[src/rtl/rp2serial_pkg.sv]
// Shared state encoding and sizing helpers for the region-proposal serial transmitter.
package rp2serial_pkg;

  localparam int unsigned MaxNumObj = 8;
  localparam int unsigned XWidth    = 9;
  localparam int unsigned YWidth    = 9;
  localparam int unsigned GapCycles = 1;

  typedef enum logic [2:0] {
    StCollect,
    StReq,
    StShift,
    StGap,
    StEnd
  } tx_state_e;

  // Width able to hold 0..n inclusive.
  function automatic int unsigned cnt_width(input int unsigned n);
    return (n < 1) ? 1 : $clog2(n + 1);
  endfunction

  // Width able to address n entries.
  function automatic int unsigned ptr_width(input int unsigned n);
    return (n <= 1) ? 1 : $clog2(n);
  endfunction

  localparam int unsigned CntWidth = cnt_width(MaxNumObj);
  localparam int unsigned PtrWidth = ptr_width(MaxNumObj);

endpackage

[src/rtl/rp_list_buffer.sv]
// Per-frame proposal list: one write port, one combinational indexed read port, sync clear.
module rp_list_buffer
  import rp2serial_pkg::*;
#(
  parameter int unsigned Depth     = MaxNumObj,
  parameter int unsigned Width     = XWidth + YWidth,
  parameter int unsigned AddrWidth = ptr_width(Depth)
) (
  input  logic                 clk_i,
  input  logic                 rst_ni,
  input  logic                 clr_i,
  input  logic                 we_i,
  input  logic [AddrWidth-1:0] waddr_i,
  input  logic [Width-1:0]     wdata_i,
  input  logic [AddrWidth-1:0] raddr_i,
  output logic [Width-1:0]     rdata_o
);

  logic [Width-1:0] mem_q [Depth];

  always_ff @(posedge clk_i or negedge rst_ni) begin
    if (!rst_ni) begin
      for (int i = 0; i < int'(Depth); i++) mem_q[i] <= '0;
    end else if (clr_i) begin
      for (int i = 0; i < int'(Depth); i++) mem_q[i] <= '0;
    end else if (we_i) begin
      mem_q[waddr_i] <= wdata_i;
    end
  end

  assign rdata_o = mem_q[raddr_i];

endmodule

[src/rtl/rp2serial_tx.sv]
// Collects a frame of (x,y) region proposals, then bursts them LSB-first on two 1-bit lanes.
module rp2serial_tx
  import rp2serial_pkg::*;
#(
  parameter int unsigned MAX_NUM_OBJ = MaxNumObj,
  parameter int unsigned X_WIDTH     = XWidth,
  parameter int unsigned Y_WIDTH     = YWidth,  // must equal X_WIDTH
  parameter int unsigned GAP_CYCLES  = GapCycles
) (
  input  logic               clk,
  input  logic               reset,
  input  logic [X_WIDTH-1:0] rp_x,
  input  logic [Y_WIDTH-1:0] rp_y,
  input  logic               rp_we,
  input  logic               rp_frame_done,
  output logic               rp_ready,
  output logic               rp_overflow,
  input  logic               cnn_rd_region,
  output logic               cnn_region_done,
  output logic               cnn_region_valid,
  output logic               cnn_region_x_bit,
  output logic               cnn_region_y_bit,
  output logic               cnn_burst_en,
  output logic               tx_abort
);

  localparam int unsigned CntW   = cnt_width(MAX_NUM_OBJ);
  localparam int unsigned PtrW   = ptr_width(MAX_NUM_OBJ);
  localparam int unsigned EntryW = X_WIDTH + Y_WIDTH;
  localparam int unsigned BitW   = cnt_width(X_WIDTH);
  localparam int unsigned GapW   = cnt_width(GAP_CYCLES);

  tx_state_e          state_q, state_d;
  logic [CntW-1:0]    count_q, count_d, cnt_after;
  logic [CntW-1:0]    rd_ptr_q, rd_ptr_d, next_ptr;
  logic [BitW-1:0]    bit_cnt_q, bit_cnt_d;
  logic [GapW-1:0]    gap_cnt_q, gap_cnt_d;
  logic [X_WIDTH-1:0] x_sh_q, x_sh_d, load_x;
  logic [Y_WIDTH-1:0] y_sh_q, y_sh_d, load_y;
  logic               overflow_q, overflow_d;
  logic               ready_q, ready_d, done_q, done_d, valid_q, valid_d;
  logic               xbit_q, xbit_d, ybit_q, ybit_d, burst_q, burst_d, abort_q, abort_d;
  logic               buf_we, buf_clr;
  logic [PtrW-1:0]    buf_raddr;
  logic [EntryW-1:0]  buf_rdata;

  rp_list_buffer #(
    .Depth     (MAX_NUM_OBJ),
    .Width     (EntryW),
    .AddrWidth (PtrW)
  ) u_list (
    .clk_i   (clk),
    .rst_ni  (reset),
    .clr_i   (buf_clr),
    .we_i    (buf_we),
    .waddr_i (count_q[PtrW-1:0]),
    .wdata_i ({rp_x, rp_y}),
    .raddr_i (buf_raddr),
    .rdata_o (buf_rdata)
  );

  assign next_ptr  = rd_ptr_q + CntW'(1);
  // REQ always loads entry 0; GAP loads the entry after the one just sent.
  assign buf_raddr = (state_q == StReq) ? '0 : next_ptr[PtrW-1:0];
  assign load_x    = buf_rdata[EntryW-1:Y_WIDTH];
  assign load_y    = buf_rdata[Y_WIDTH-1:0];

  always_comb begin
    state_d    = state_q;
    count_d    = count_q;
    cnt_after  = count_q;
    rd_ptr_d   = rd_ptr_q;
    bit_cnt_d  = bit_cnt_q;
    gap_cnt_d  = gap_cnt_q;
    x_sh_d     = x_sh_q;
    y_sh_d     = y_sh_q;
    overflow_d = overflow_q;
    xbit_d     = 1'b0;
    ybit_d     = 1'b0;
    abort_d    = 1'b0;
    buf_we     = 1'b0;
    buf_clr    = 1'b0;

    case (state_q)
      StCollect: begin
        if (rp_we) begin
          if (count_q < CntW'(MAX_NUM_OBJ)) begin
            buf_we    = 1'b1;
            cnt_after = count_q + CntW'(1);
          end else begin
            overflow_d = 1'b1;
          end
        end
        count_d = cnt_after;
        // A same-cycle write is counted before the frame closes.
        if (rp_frame_done) begin
          if (cnt_after != '0) state_d = StReq;
          else overflow_d = 1'b0;
        end
      end
      StReq: begin
        if (cnn_rd_region) begin
          state_d   = StShift;
          rd_ptr_d  = '0;
          bit_cnt_d = '0;
          x_sh_d    = load_x;
          y_sh_d    = load_y;
          xbit_d    = load_x[0];
          ybit_d    = load_y[0];
        end
      end
      StShift: begin
        if (!cnn_rd_region) begin
          abort_d = 1'b1;
        end else if (bit_cnt_q == BitW'(X_WIDTH - 1)) begin
          state_d   = StGap;
          gap_cnt_d = '0;
        end else begin
          bit_cnt_d = bit_cnt_q + BitW'(1);
          x_sh_d    = x_sh_q >> 1;
          y_sh_d    = y_sh_q >> 1;
          xbit_d    = x_sh_q[1];
          ybit_d    = y_sh_q[1];
        end
      end
      StGap: begin
        if (!cnn_rd_region) begin
          abort_d = 1'b1;
        end else if (gap_cnt_q == GapW'(GAP_CYCLES - 1)) begin
          if (next_ptr < count_q) begin
            state_d   = StShift;
            rd_ptr_d  = next_ptr;
            bit_cnt_d = '0;
            x_sh_d    = load_x;
            y_sh_d    = load_y;
            xbit_d    = load_x[0];
            ybit_d    = load_y[0];
          end else begin
            state_d = StEnd;
          end
        end else begin
          gap_cnt_d = gap_cnt_q + GapW'(1);
        end
      end
      StEnd: begin
        state_d    = StCollect;
        buf_clr    = 1'b1;
        count_d    = '0;
        rd_ptr_d   = '0;
        overflow_d = 1'b0;
      end
      default: state_d = StCollect;
    endcase

    if (abort_d) begin
      state_d    = StCollect;
      buf_clr    = 1'b1;
      count_d    = '0;
      rd_ptr_d   = '0;
      overflow_d = 1'b0;
    end

    // Outputs are registered copies decoded from the next state.
    ready_d = (state_d == StCollect);
    done_d  = (state_d != StCollect);
    valid_d = (state_d == StShift);
    burst_d = (state_d == StShift) || (state_d == StGap);
  end

  always_ff @(posedge clk or negedge reset) begin
    if (!reset) begin
      state_q    <= StCollect;
      count_q    <= '0;
      rd_ptr_q   <= '0;
      bit_cnt_q  <= '0;
      gap_cnt_q  <= '0;
      x_sh_q     <= '0;
      y_sh_q     <= '0;
      overflow_q <= 1'b0;
      ready_q    <= 1'b1;
      done_q     <= 1'b0;
      valid_q    <= 1'b0;
      xbit_q     <= 1'b0;
      ybit_q     <= 1'b0;
      burst_q    <= 1'b0;
      abort_q    <= 1'b0;
    end else begin
      state_q    <= state_d;
      count_q    <= count_d;
      rd_ptr_q   <= rd_ptr_d;
      bit_cnt_q  <= bit_cnt_d;
      gap_cnt_q  <= gap_cnt_d;
      x_sh_q     <= x_sh_d;
      y_sh_q     <= y_sh_d;
      overflow_q <= overflow_d;
      ready_q    <= ready_d;
      done_q     <= done_d;
      valid_q    <= valid_d;
      xbit_q     <= xbit_d;
      ybit_q     <= ybit_d;
      burst_q    <= burst_d;
      abort_q    <= abort_d;
    end
  end

  assign rp_ready         = ready_q;
  assign rp_overflow      = overflow_q;
  assign cnn_region_done  = done_q;
  assign cnn_region_valid = valid_q;
  assign cnn_region_x_bit = xbit_q;
  assign cnn_region_y_bit = ybit_q;
  assign cnn_burst_en     = burst_q;
  assign tx_abort         = abort_q;

endmodule
[config.mk]
export PLATFORM = asap7
export DESIGN_NAME = rp2serial_tx
export DESIGN_NICKNAME = d
export VERILOG_FILES = /design/src/rtl/rp2serial_pkg.sv /design/src/rtl/rp_list_buffer.sv /design/src/rtl/rp2serial_tx.sv
export SDC_FILE = /design/constraint.sdc
export NUM_CORES = 1
export LEC_CHECK = 0
export BUFFER_PORTS_ARGS = -buffer_cell BUFx2_ASAP7_75t_R
export CORE_UTILIZATION = 45
export CORNER = TC
export CTS_CLUSTER_DIAMETER = 8
export DETAILED_ROUTE_END_ITERATION = 6
export SLEW_MARGIN = 20
export SYNTH_ARGS = -nofsm -noshare
export SYNTH_HDL_FRONTEND = slang
export SYNTH_SLANG_ARGS = --single-unit
[constraint.sdc]
# times in ps, capacitances in fF
create_clock -name clk -period 860 [get_ports clk]
set_input_delay 172 -clock clk [delete_from_list [all_inputs] [get_ports clk]]
set_output_delay 172 -clock clk [all_outputs]
set_load 1 [all_outputs]
==> flow_summary.ini, run 1 <==
[run_status]
status = complete, no violations

[clocking]
ctsHoldBuffers = 0
cts_buffer_depth = 2
htreeDepth = 4
clk_latency_ps = 88
cts_root_buf = BUFx4
cts_resized = 0
cts_sinks = 182
cts-buffers-inserted = 17
tritoncts = built
cts_setup_buffers = 0
clkSlewWorstSetupHoldPaths_ps = 19

[die]
core-area_sq_um = 309.9
boundaryPins = 31
fp.dieW_um = 19.70
start_util_pct = 45.49
num_rows = 65
die-height_um = 19.70
dieArea_sq_um = 388.1

[worst_hold_path]
holdCritStartpoint = bit_cnt_q[3]$_DFFE_PN0P_
holdPathEnd = bit_cnt_q[3]$_DFFE_PN0P_
hold_path_depth = 1
hold_path.class = reg -> reg

[power_and_ir_drop]
swShare_pct = 42.19
clock_power_share_pct = 16.4
total_leakage_power_nw = 95.24
power_frac_comb_pct = 46.7
p_per_area_nw_per_um2 = 7902
vdd_drop_max_mv = 2.043
seqPwrFrac_pct = 36.9
p_sw_mw = 0.5201
p_int_mw = 0.7126

[grt]
grt-ovfl-total = 0
grt_pass1_vias = 8223
grt_pass1_wl_um = 5265
grt.total_usage_pct = 11.11
grt_max_degree = 111

[synthesis]
async_flop_share_pct = 100.0
synth_comb_area_leader = compound AO/OA/AOI/OAI gates
seq_area_frac_synth_pct = 48.94
synthTopCellsByArea = DFFASRHQNx1, OAI22x1, OA211x2, AO221x1, BUFx2
yosys.area_share.simple_pct = 9.101
synth_top_cell_area_share_pct = 48.94
yosys_warnings = 1
synth_area_sq_um = 141.0
ys_types = 42
synth_top_flop_cell = DFFASRHQNx1
yosys_register_bits = 182
synth_xor_area_share_pct = 0.4654
synth_compound_area_share_pct = 35.18
synthesis.instances = 824
avgSynthCellArea_sq_um = 0.1711
synth_top_area_cell = DFFASRHQNx1
synth_fa_ha_area_share_pct = 0.09308

[layout]
multi_input_area_sq_um = 63.22
num-fill-cells = 1539
layout.area.seq_sq_um = 68.99
syn2layout_area_growth_pct = 10.66
drive_gt1_share_pct = 21.12
num_antenna_cells = 0
fin_nets = 1014

[critical_path]
crit_path_max_fanout = 66
rr_endpoint = y_sh_q[7]$_DFFE_PN0P_
crit_path_end_kind = flip-flop
reg2reg_setup_slack_ps = 341
crit_arrival_ps = 586
reg2regPathDepth = 6
rr_startpoint = rd_ptr_q[0]$_DFFE_PN0P_
cp-start-kind = flip-flop
critPathKind = reg -> reg
crit_required_ps = 926

[placed_design]
dp_hpwl_um = 2165
routabilityCongestion = 0.5789
io_buffers = 30

[sta]
setup_violations = 0
period_needed_ps = 519.4
hold_viol = 0
slew_headroom_pct = 28.74
max_freq_mhz = 1925
tns_ps = 0
slew_violations = 0
timing.final.crit_share_pct = 60.39
rsz0062_at_grt = no
finalClockSkew_ps = 7.530
hold-worst-slack_ps = 55.86
tightest_slew_ps = 228.0

[routing]
first_pass_iters = 4
final_antenna_net_count = 0
drt-vias-per-instance = 8.902
routed_wl_um = 3574
drt_iter0_drc = 272
via_count = 10095
drc = 0
wl_per_cell_um = 3.152

[job]
maxCapViolCount = 0
==> worst max-delay path: stages, from the launching register on <==
cell and delay, ps:
DFFASRHQNx1 86, BUFx3 69, OA211x2 58, OR3x1 36
AO221x1 83, NAND2x2 98, AO22x2 47
==> state kept, by name (all words and copies together), names as in the netlist, 3 cells and up <==
signal,flops
u_list.mem_q,144
x_sh_q,8
y_sh_q,8
bit_cnt_q,4
count_q,4
rd_ptr_q,4
state_q,3
==> logic make-up (layout without fill, tap and decap cells) <==
logic type,count (synthesis),in the layout
and+or+nand+nor,139,139
AOI/OAI and AO/OA,378,378
adders and majority gates,1,1
other,1,182
xor gates and xnor gates,4,4
buffers and inverters,119,118
DFF,182,182
==> how the worst max path moves through the flow <==
stage / startpoint / endpoint / slack (ps) / depth (start not counted)
6_report: rd_ptr_q[0]$_DFFE_PN0P_ / y_sh_q[7]$_DFFE_PN0P_ / 341 / 6
5_1_grt: rd_ptr_q[0]$_DFFE_PN0P_ / y_sh_q[7]$_DFFE_PN0P_ / 333 / 8
4_1_cts: rd_ptr_q[0]$_DFFE_PN0P_ / y_sh_q[7]$_DFFE_PN0P_ / 352 / 8
3_5_place_dp: rd_ptr_q[0]$_DFFE_PN0P_ / x_sh_q[2]$_DFFE_PN0P_ / 354 / 6
3_3_place_gp: count_q[0]$_DFFE_PN0P_ / x_sh_q[2]$_DFFE_PN0P_ / 329 / 6
2_1_floorplan: cnn_rd_region / u_list.mem_q[100]$_DFFE_PN0P_ / 458 / 8
==> per-layer routing <==
layer  track usage, %  up-vias  share of wire (%)  wire length [um]
M2              28.42     6058                 40              1417
M6                  0        0                  0                 0
M3              21.87      693                 49              1769
M4              2.467       45                9.6               344
M5              1.616        0                1.2                43
M7                  0        -                  0                 0
M1                  -     3299                  -                 -
==> Yosys cell counts, types with 4 or more instances <==
master / n
INVx1: 31
OAI22x1: 146
AOI22x1: 12
OA211x2: 61
NAND2x1: 38
AND2x2: 22
AOI21x1: 21
BUFx6f: 5
NOR2x1: 9
DFFASRHQNx1: 182
OAI21x1: 7
AND3x1: 18
OA21x2: 20
AO32x1: 14
INVx2: 4
BUFx3: 24
OR3x1: 31
BUFx2: 50
AOI211x1: 12
OR2x2: 9
AO221x1: 38
AO21x1: 39
==> stage by stage <==
stage                     std cells  instance area, sq um  utilization [%]  setup WS [ps]  total power [mW]
after CTS                      1130                 154.8            49.96          351.6             1.225
final                          1134                 156.0            50.34          340.6             1.233
after floorplan                1005                 148.9                -          457.9            0.9539
after global placement         1096                 149.1            48.13          329.0             1.020
after detailed placement       1098                 149.4            48.22          354.5             1.026
after global routing           1134                 156.0            50.34          332.9             1.269
==> power groups by stage <==
| stage | clock network (mW) | logic [mW] | registers, mW |
|---|---|---|---|
| floorplan | 0 | 0.514 | 0.440 |
| global placement | 0 | 0.559 | 0.460 |
| detailed placement | 0 | 0.567 | 0.459 |
| CTS | 0.203 | 0.568 | 0.454 |
| global route | 0.210 | 0.598 | 0.460 |
| finish | 0.202 | 0.576 | 0.455 |
==> layout by cell type (no fill, tap or decap), types with 3 or more instances in the layout <==
| master | instances |
|---|---|
| OR3x1 | 31 |
| AND2x2 | 22 |
| NAND2x1 | 38 |
| OA211x2 | 61 |
| INVx6 | 4 |
| AND4x1 | 3 |
| AND3x1 | 18 |
| BUFx10 | 17 |
| INVx3 | 4 |
| INVx1 | 31 |
| AO221x1 | 38 |
| INVx4 | 4 |
| OA21x2 | 20 |
| NOR2x1 | 9 |
| AO22x1 | 3 |
| BUFx6f | 5 |
| AO21x1 | 39 |
| OAI22x1 | 146 |
| AOI22x1 | 12 |
| BUFx3 | 12 |
| AOI21x1 | 21 |
| OAI21x1 | 7 |
| INVx2 | 4 |
| OR2x2 | 9 |
| AOI211x1 | 12 |
| BUFx2 | 29 |
| AO32x1 | 14 |
| NAND3x1 | 3 |
| TIEHIx1 | 182 |
| DFFASRHQNx1 | 182 |
==> cell type report <==
type	instances	share of cell area, %
well taps	130	2.430
flip-flops and latches	182	44.22
tie cells	182	5.103
clock buffers	18	2.290
repair buffers	49	3.131
inverters	37	1.121
clock inverters	14	1.178
multi-input cells	522	40.52
Note: power is estimated with default switching activity, not from simulation.
==> inputs of run 2 (changes only) <==
--- a/config.mk
+++ b/config.mk
@@ -5,6 +5,7 @@
 export SDC_FILE = /design/constraint.sdc
 export NUM_CORES = 1
 export LEC_CHECK = 0
+export ABC_AREA = 1
 export BUFFER_PORTS_ARGS = -buffer_cell BUFx2_ASAP7_75t_R
 export CORE_UTILIZATION = 45
 export CORNER = TC
==> constraint.sdc (replaced) <==
# times in ps, capacitances in fF
create_clock -name clk -period 540 [get_ports clk]
set_input_delay 108 -clock clk [delete_from_list [all_inputs] [get_ports clk]]
set_output_delay 108 -clock clk [all_outputs]
set_load 1 [all_outputs]
==> run 2 against run 1 <==
Hold slack worse by 43 ps. Synthesized area up 13%. Critical endpoint is now u_list.mem_q[66]$_DFFE_PN0P_. Synthesized cell count up 34%.
==> flow_summary.ini, run 2 <==
[routing]
dr_wl_m3_um = 1841
drt_iter0_drc = 276
first_pass_iters = 3
wl_m2_um = 1472
routed_wl_um = 3627
via_count = 10663
drc = 0
routed-wl-m4_um = 280
drt-vias-per-instance = 7.472
final_antenna_net_count = 0
wl_per_cell_um = 2.542

[sta]
period_needed_ps = 445.0
rsz0062_at_grt = no
hold-worst-slack_ps = 12.90
max_freq_mhz = 2247
hold_viol = 0
tns_ps = 0
tightest_slew_ps = 246.3
setup_slack_ps = 94.97
slew_headroom_pct = 23.04
setup_violations = 0
finalClockSkew_ps = 7.342
timing.final.crit_share_pct = 82.41
slew_violations = 0

[critical_path]
crit_arrival_ps = 507
crit_path_end_kind = flip-flop
crit_required_ps = 602
critPathCapture = u_list.mem_q[66]$_DFFE_PN0P_
cp-start-kind = flip-flop
crit_path_start = state_q[2]$_DFF_PN0_
crit_path_max_fanout = 79
path_cells = NAND2x2 -> NOR2x2 -> NOR2x2 -> OR3x1 -> BUFx6f -> BUFx24 -> BUFx24 -> OR3x1 -> OAI21x1
reg2reg_setup_slack_ps = 95
rr_startpoint = state_q[2]$_DFF_PN0_
cp_slowest_cell = DFFASRHQNx1
critPathKind = reg -> reg
reg2regPathDepth = 9
rr_endpoint = u_list.mem_q[66]$_DFFE_PN0P_
cpPeakStageDelay_ps = 99

[synthesis]
synthTopCellsByArea = DFFASRHQNx1, OAI21x1, OR3x1, AOI21x1, NAND2x1
async_flop_share_pct = 100.0
synthesis.instances = 1105
avgSynthCellArea_sq_um = 0.1441
seq_area_frac_synth_pct = 43.33
synth_top_cell_area_share_pct = 43.33
yosys_warnings = 1
yosys_register_bits = 182
synth_top_area_cell = DFFASRHQNx1
synth_top_flop_cell = DFFASRHQNx1
ys_types = 32
synth_area_sq_um = 159.2
synth_commonest_cells = OAI21x1, DFFASRHQNx1, OR3x1
yosysMostFrequentCell = OAI21x1

[layout]
drive_gt1_share_pct = 10.09
regMostFlops = u_list.mem_q
largest_reg_flops = 144
reg_top3 = u_list.mem_q: 144 flops, x_sh_q: 8 flops, y_sh_q: 8 flops
layout_common_cells = OAI21x1, DFFASRHQNx1, TIEHIx1
finalNonFillerCells = 1427
final_common_cell = OAI21x1
syn2layout_area_growth_pct = 9.834
num_antenna_cells = 0
fin_nets = 1299

[die]
dieArea_sq_um = 433.1
core-area_sq_um = 349.1
boundaryPins = 31
start_util_pct = 45.61
num_rows = 69
die-height_um = 20.81
fp.dieW_um = 20.81

[grt]
grt.total_usage_pct = 10.37
grt_pass1_wl_um = 5525
grt-ovfl-total = 0
grt_max_degree = 145
grt_pass1_vias = 9416

[power_and_ir_drop]
p_per_area_nw_per_um2 = 10790
total_power_mw = 1.886
swShare_pct = 48.14
clock_power_share_pct = 18.2
power_frac_comb_pct = 49.0
total_leakage_power_nw = 121.4
vdd_drop_max_mv = 5.185
seqPwrFrac_pct = 32.8
p_sw_mw = 0.9080
p_int_mw = 0.9780

[worst_hold_path]
hold_path.class = in -> async

[clocking]
cts_buffer_depth = 2
tritoncts = built
cts_sinks = 182
clk_latency_ps = 89
clkSlewWorstSetupHoldPaths_ps = 18
ctsHoldBuffers = 0
htreeDepth = 4
cts-buffers-inserted = 17
cts_resized = 0
cts_setup_buffers = 0
cts_root_buf = BUFx4

[job]
maxCapViolCount = 0

[placed_design]
dp_hpwl_um = 2183
io_buffers = 30
dp.cells = 1389
pre_cts_ws_ps = 114.5
routabilityCongestion = 0.5526

[run_status]
status = complete, no violations
run 2: cell types whose count changed after synthesis, moves of 14 or more:
cell     delta
NAND2x1    +55
BUFx3      -14
AO21x1     -21
OR3x1     +126
NOR2x1     +72
AO221x1    -38
INVx1      +56
OAI22x1   -146
OA21x2     -16
OAI21x1   +233
OA211x2    -60
AOI21x1    +61
run 2: area by class of cell:
| class | count | area, sq um |
|---|---|---|
| Clock buffer | 23 | 4.432 |
| Clock inverter | 9 | 1.779 |
| Fill cell | 1865 | 174.2 |
| Inverter | 95 | 4.345 |
| Multi-Input combinational cell | 747 | 77.24 |
| Sequential cell | 182 | 68.99 |
| Tap cell | 138 | 4.024 |
| Tie cell | 182 | 7.961 |
| Timing Repair Buffer | 51 | 6.109 |
run 2: through the flow:
stage | util [%] | instance area (sq um)
finish | 50.10 | 174.9
global placement | 47.73 | 166.6
CTS | 49.51 | 172.8
global route | 50.10 | 174.9
floorplan | - | 167.1
detailed placement | 47.73 | 166.6
run 2: cells by family (layout without fill, tap and decap cells):
kind of cell	count (synthesis)	in the layout	share of synthesized area [%]
AND/OR/NAND/NOR	387	387	22.13
AO/OA/AOI/OAI	355	355	25.88
flip-flops	182	182	43.33
buffers and inverters	175	178	8.131
XOR/XNOR	5	5	0.5036
other	1	182	0.02747
run 2: worst min path at each step:
stage / start / end
4_1_cts: reset / rd_ptr_q[2]$_DFFE_PN0P_
6_report: reset / count_q[2]$_DFFE_PN0P_
2_1_floorplan: u_list.mem_q[100]$_DFFE_PN0P_ / u_list.mem_q[100]$_DFFE_PN0P_
3_5_place_dp: u_list.mem_q[89]$_DFFE_PN0P_ / u_list.mem_q[89]$_DFFE_PN0P_
3_3_place_gp: u_list.mem_q[17]$_DFFE_PN0P_ / u_list.mem_q[17]$_DFFE_PN0P_
5_1_grt: reset / rp_overflow$_DFFE_PN0P_
run 2: critical path, delay by kind of cell (launching register included):
family | cells | cell delay (ps)
and+or+nand+nor | 5 | 167
buffers and inverters | 3 | 104
AOI/OAI and AO/OA | 1 | 9
DFF | 1 | 99
run 2: layer usage:
metal  track usage (%)  share of wire (%)  vias to the layer above
M1                   -                  -                     3868
M5               1.312               0.88                        0
M3               21.41                 51                      522
M6                   0                  0                        0
M4               2.221                7.7                       27
M2               25.52                 41                     6246
M7                   0                  0                        -
run 2: power by group through the flow:
stage          clock network [mW]  logic, mW  registers, mW
2_1_floorplan                   0      0.836          0.607
3_3_place_gp                    0      0.898          0.627
3_5_place_dp                    0      0.904          0.629
4_1_cts                     0.344      0.905          0.619
5_1_grt                     0.356      0.970          0.627
6_report                    0.344      0.924          0.618
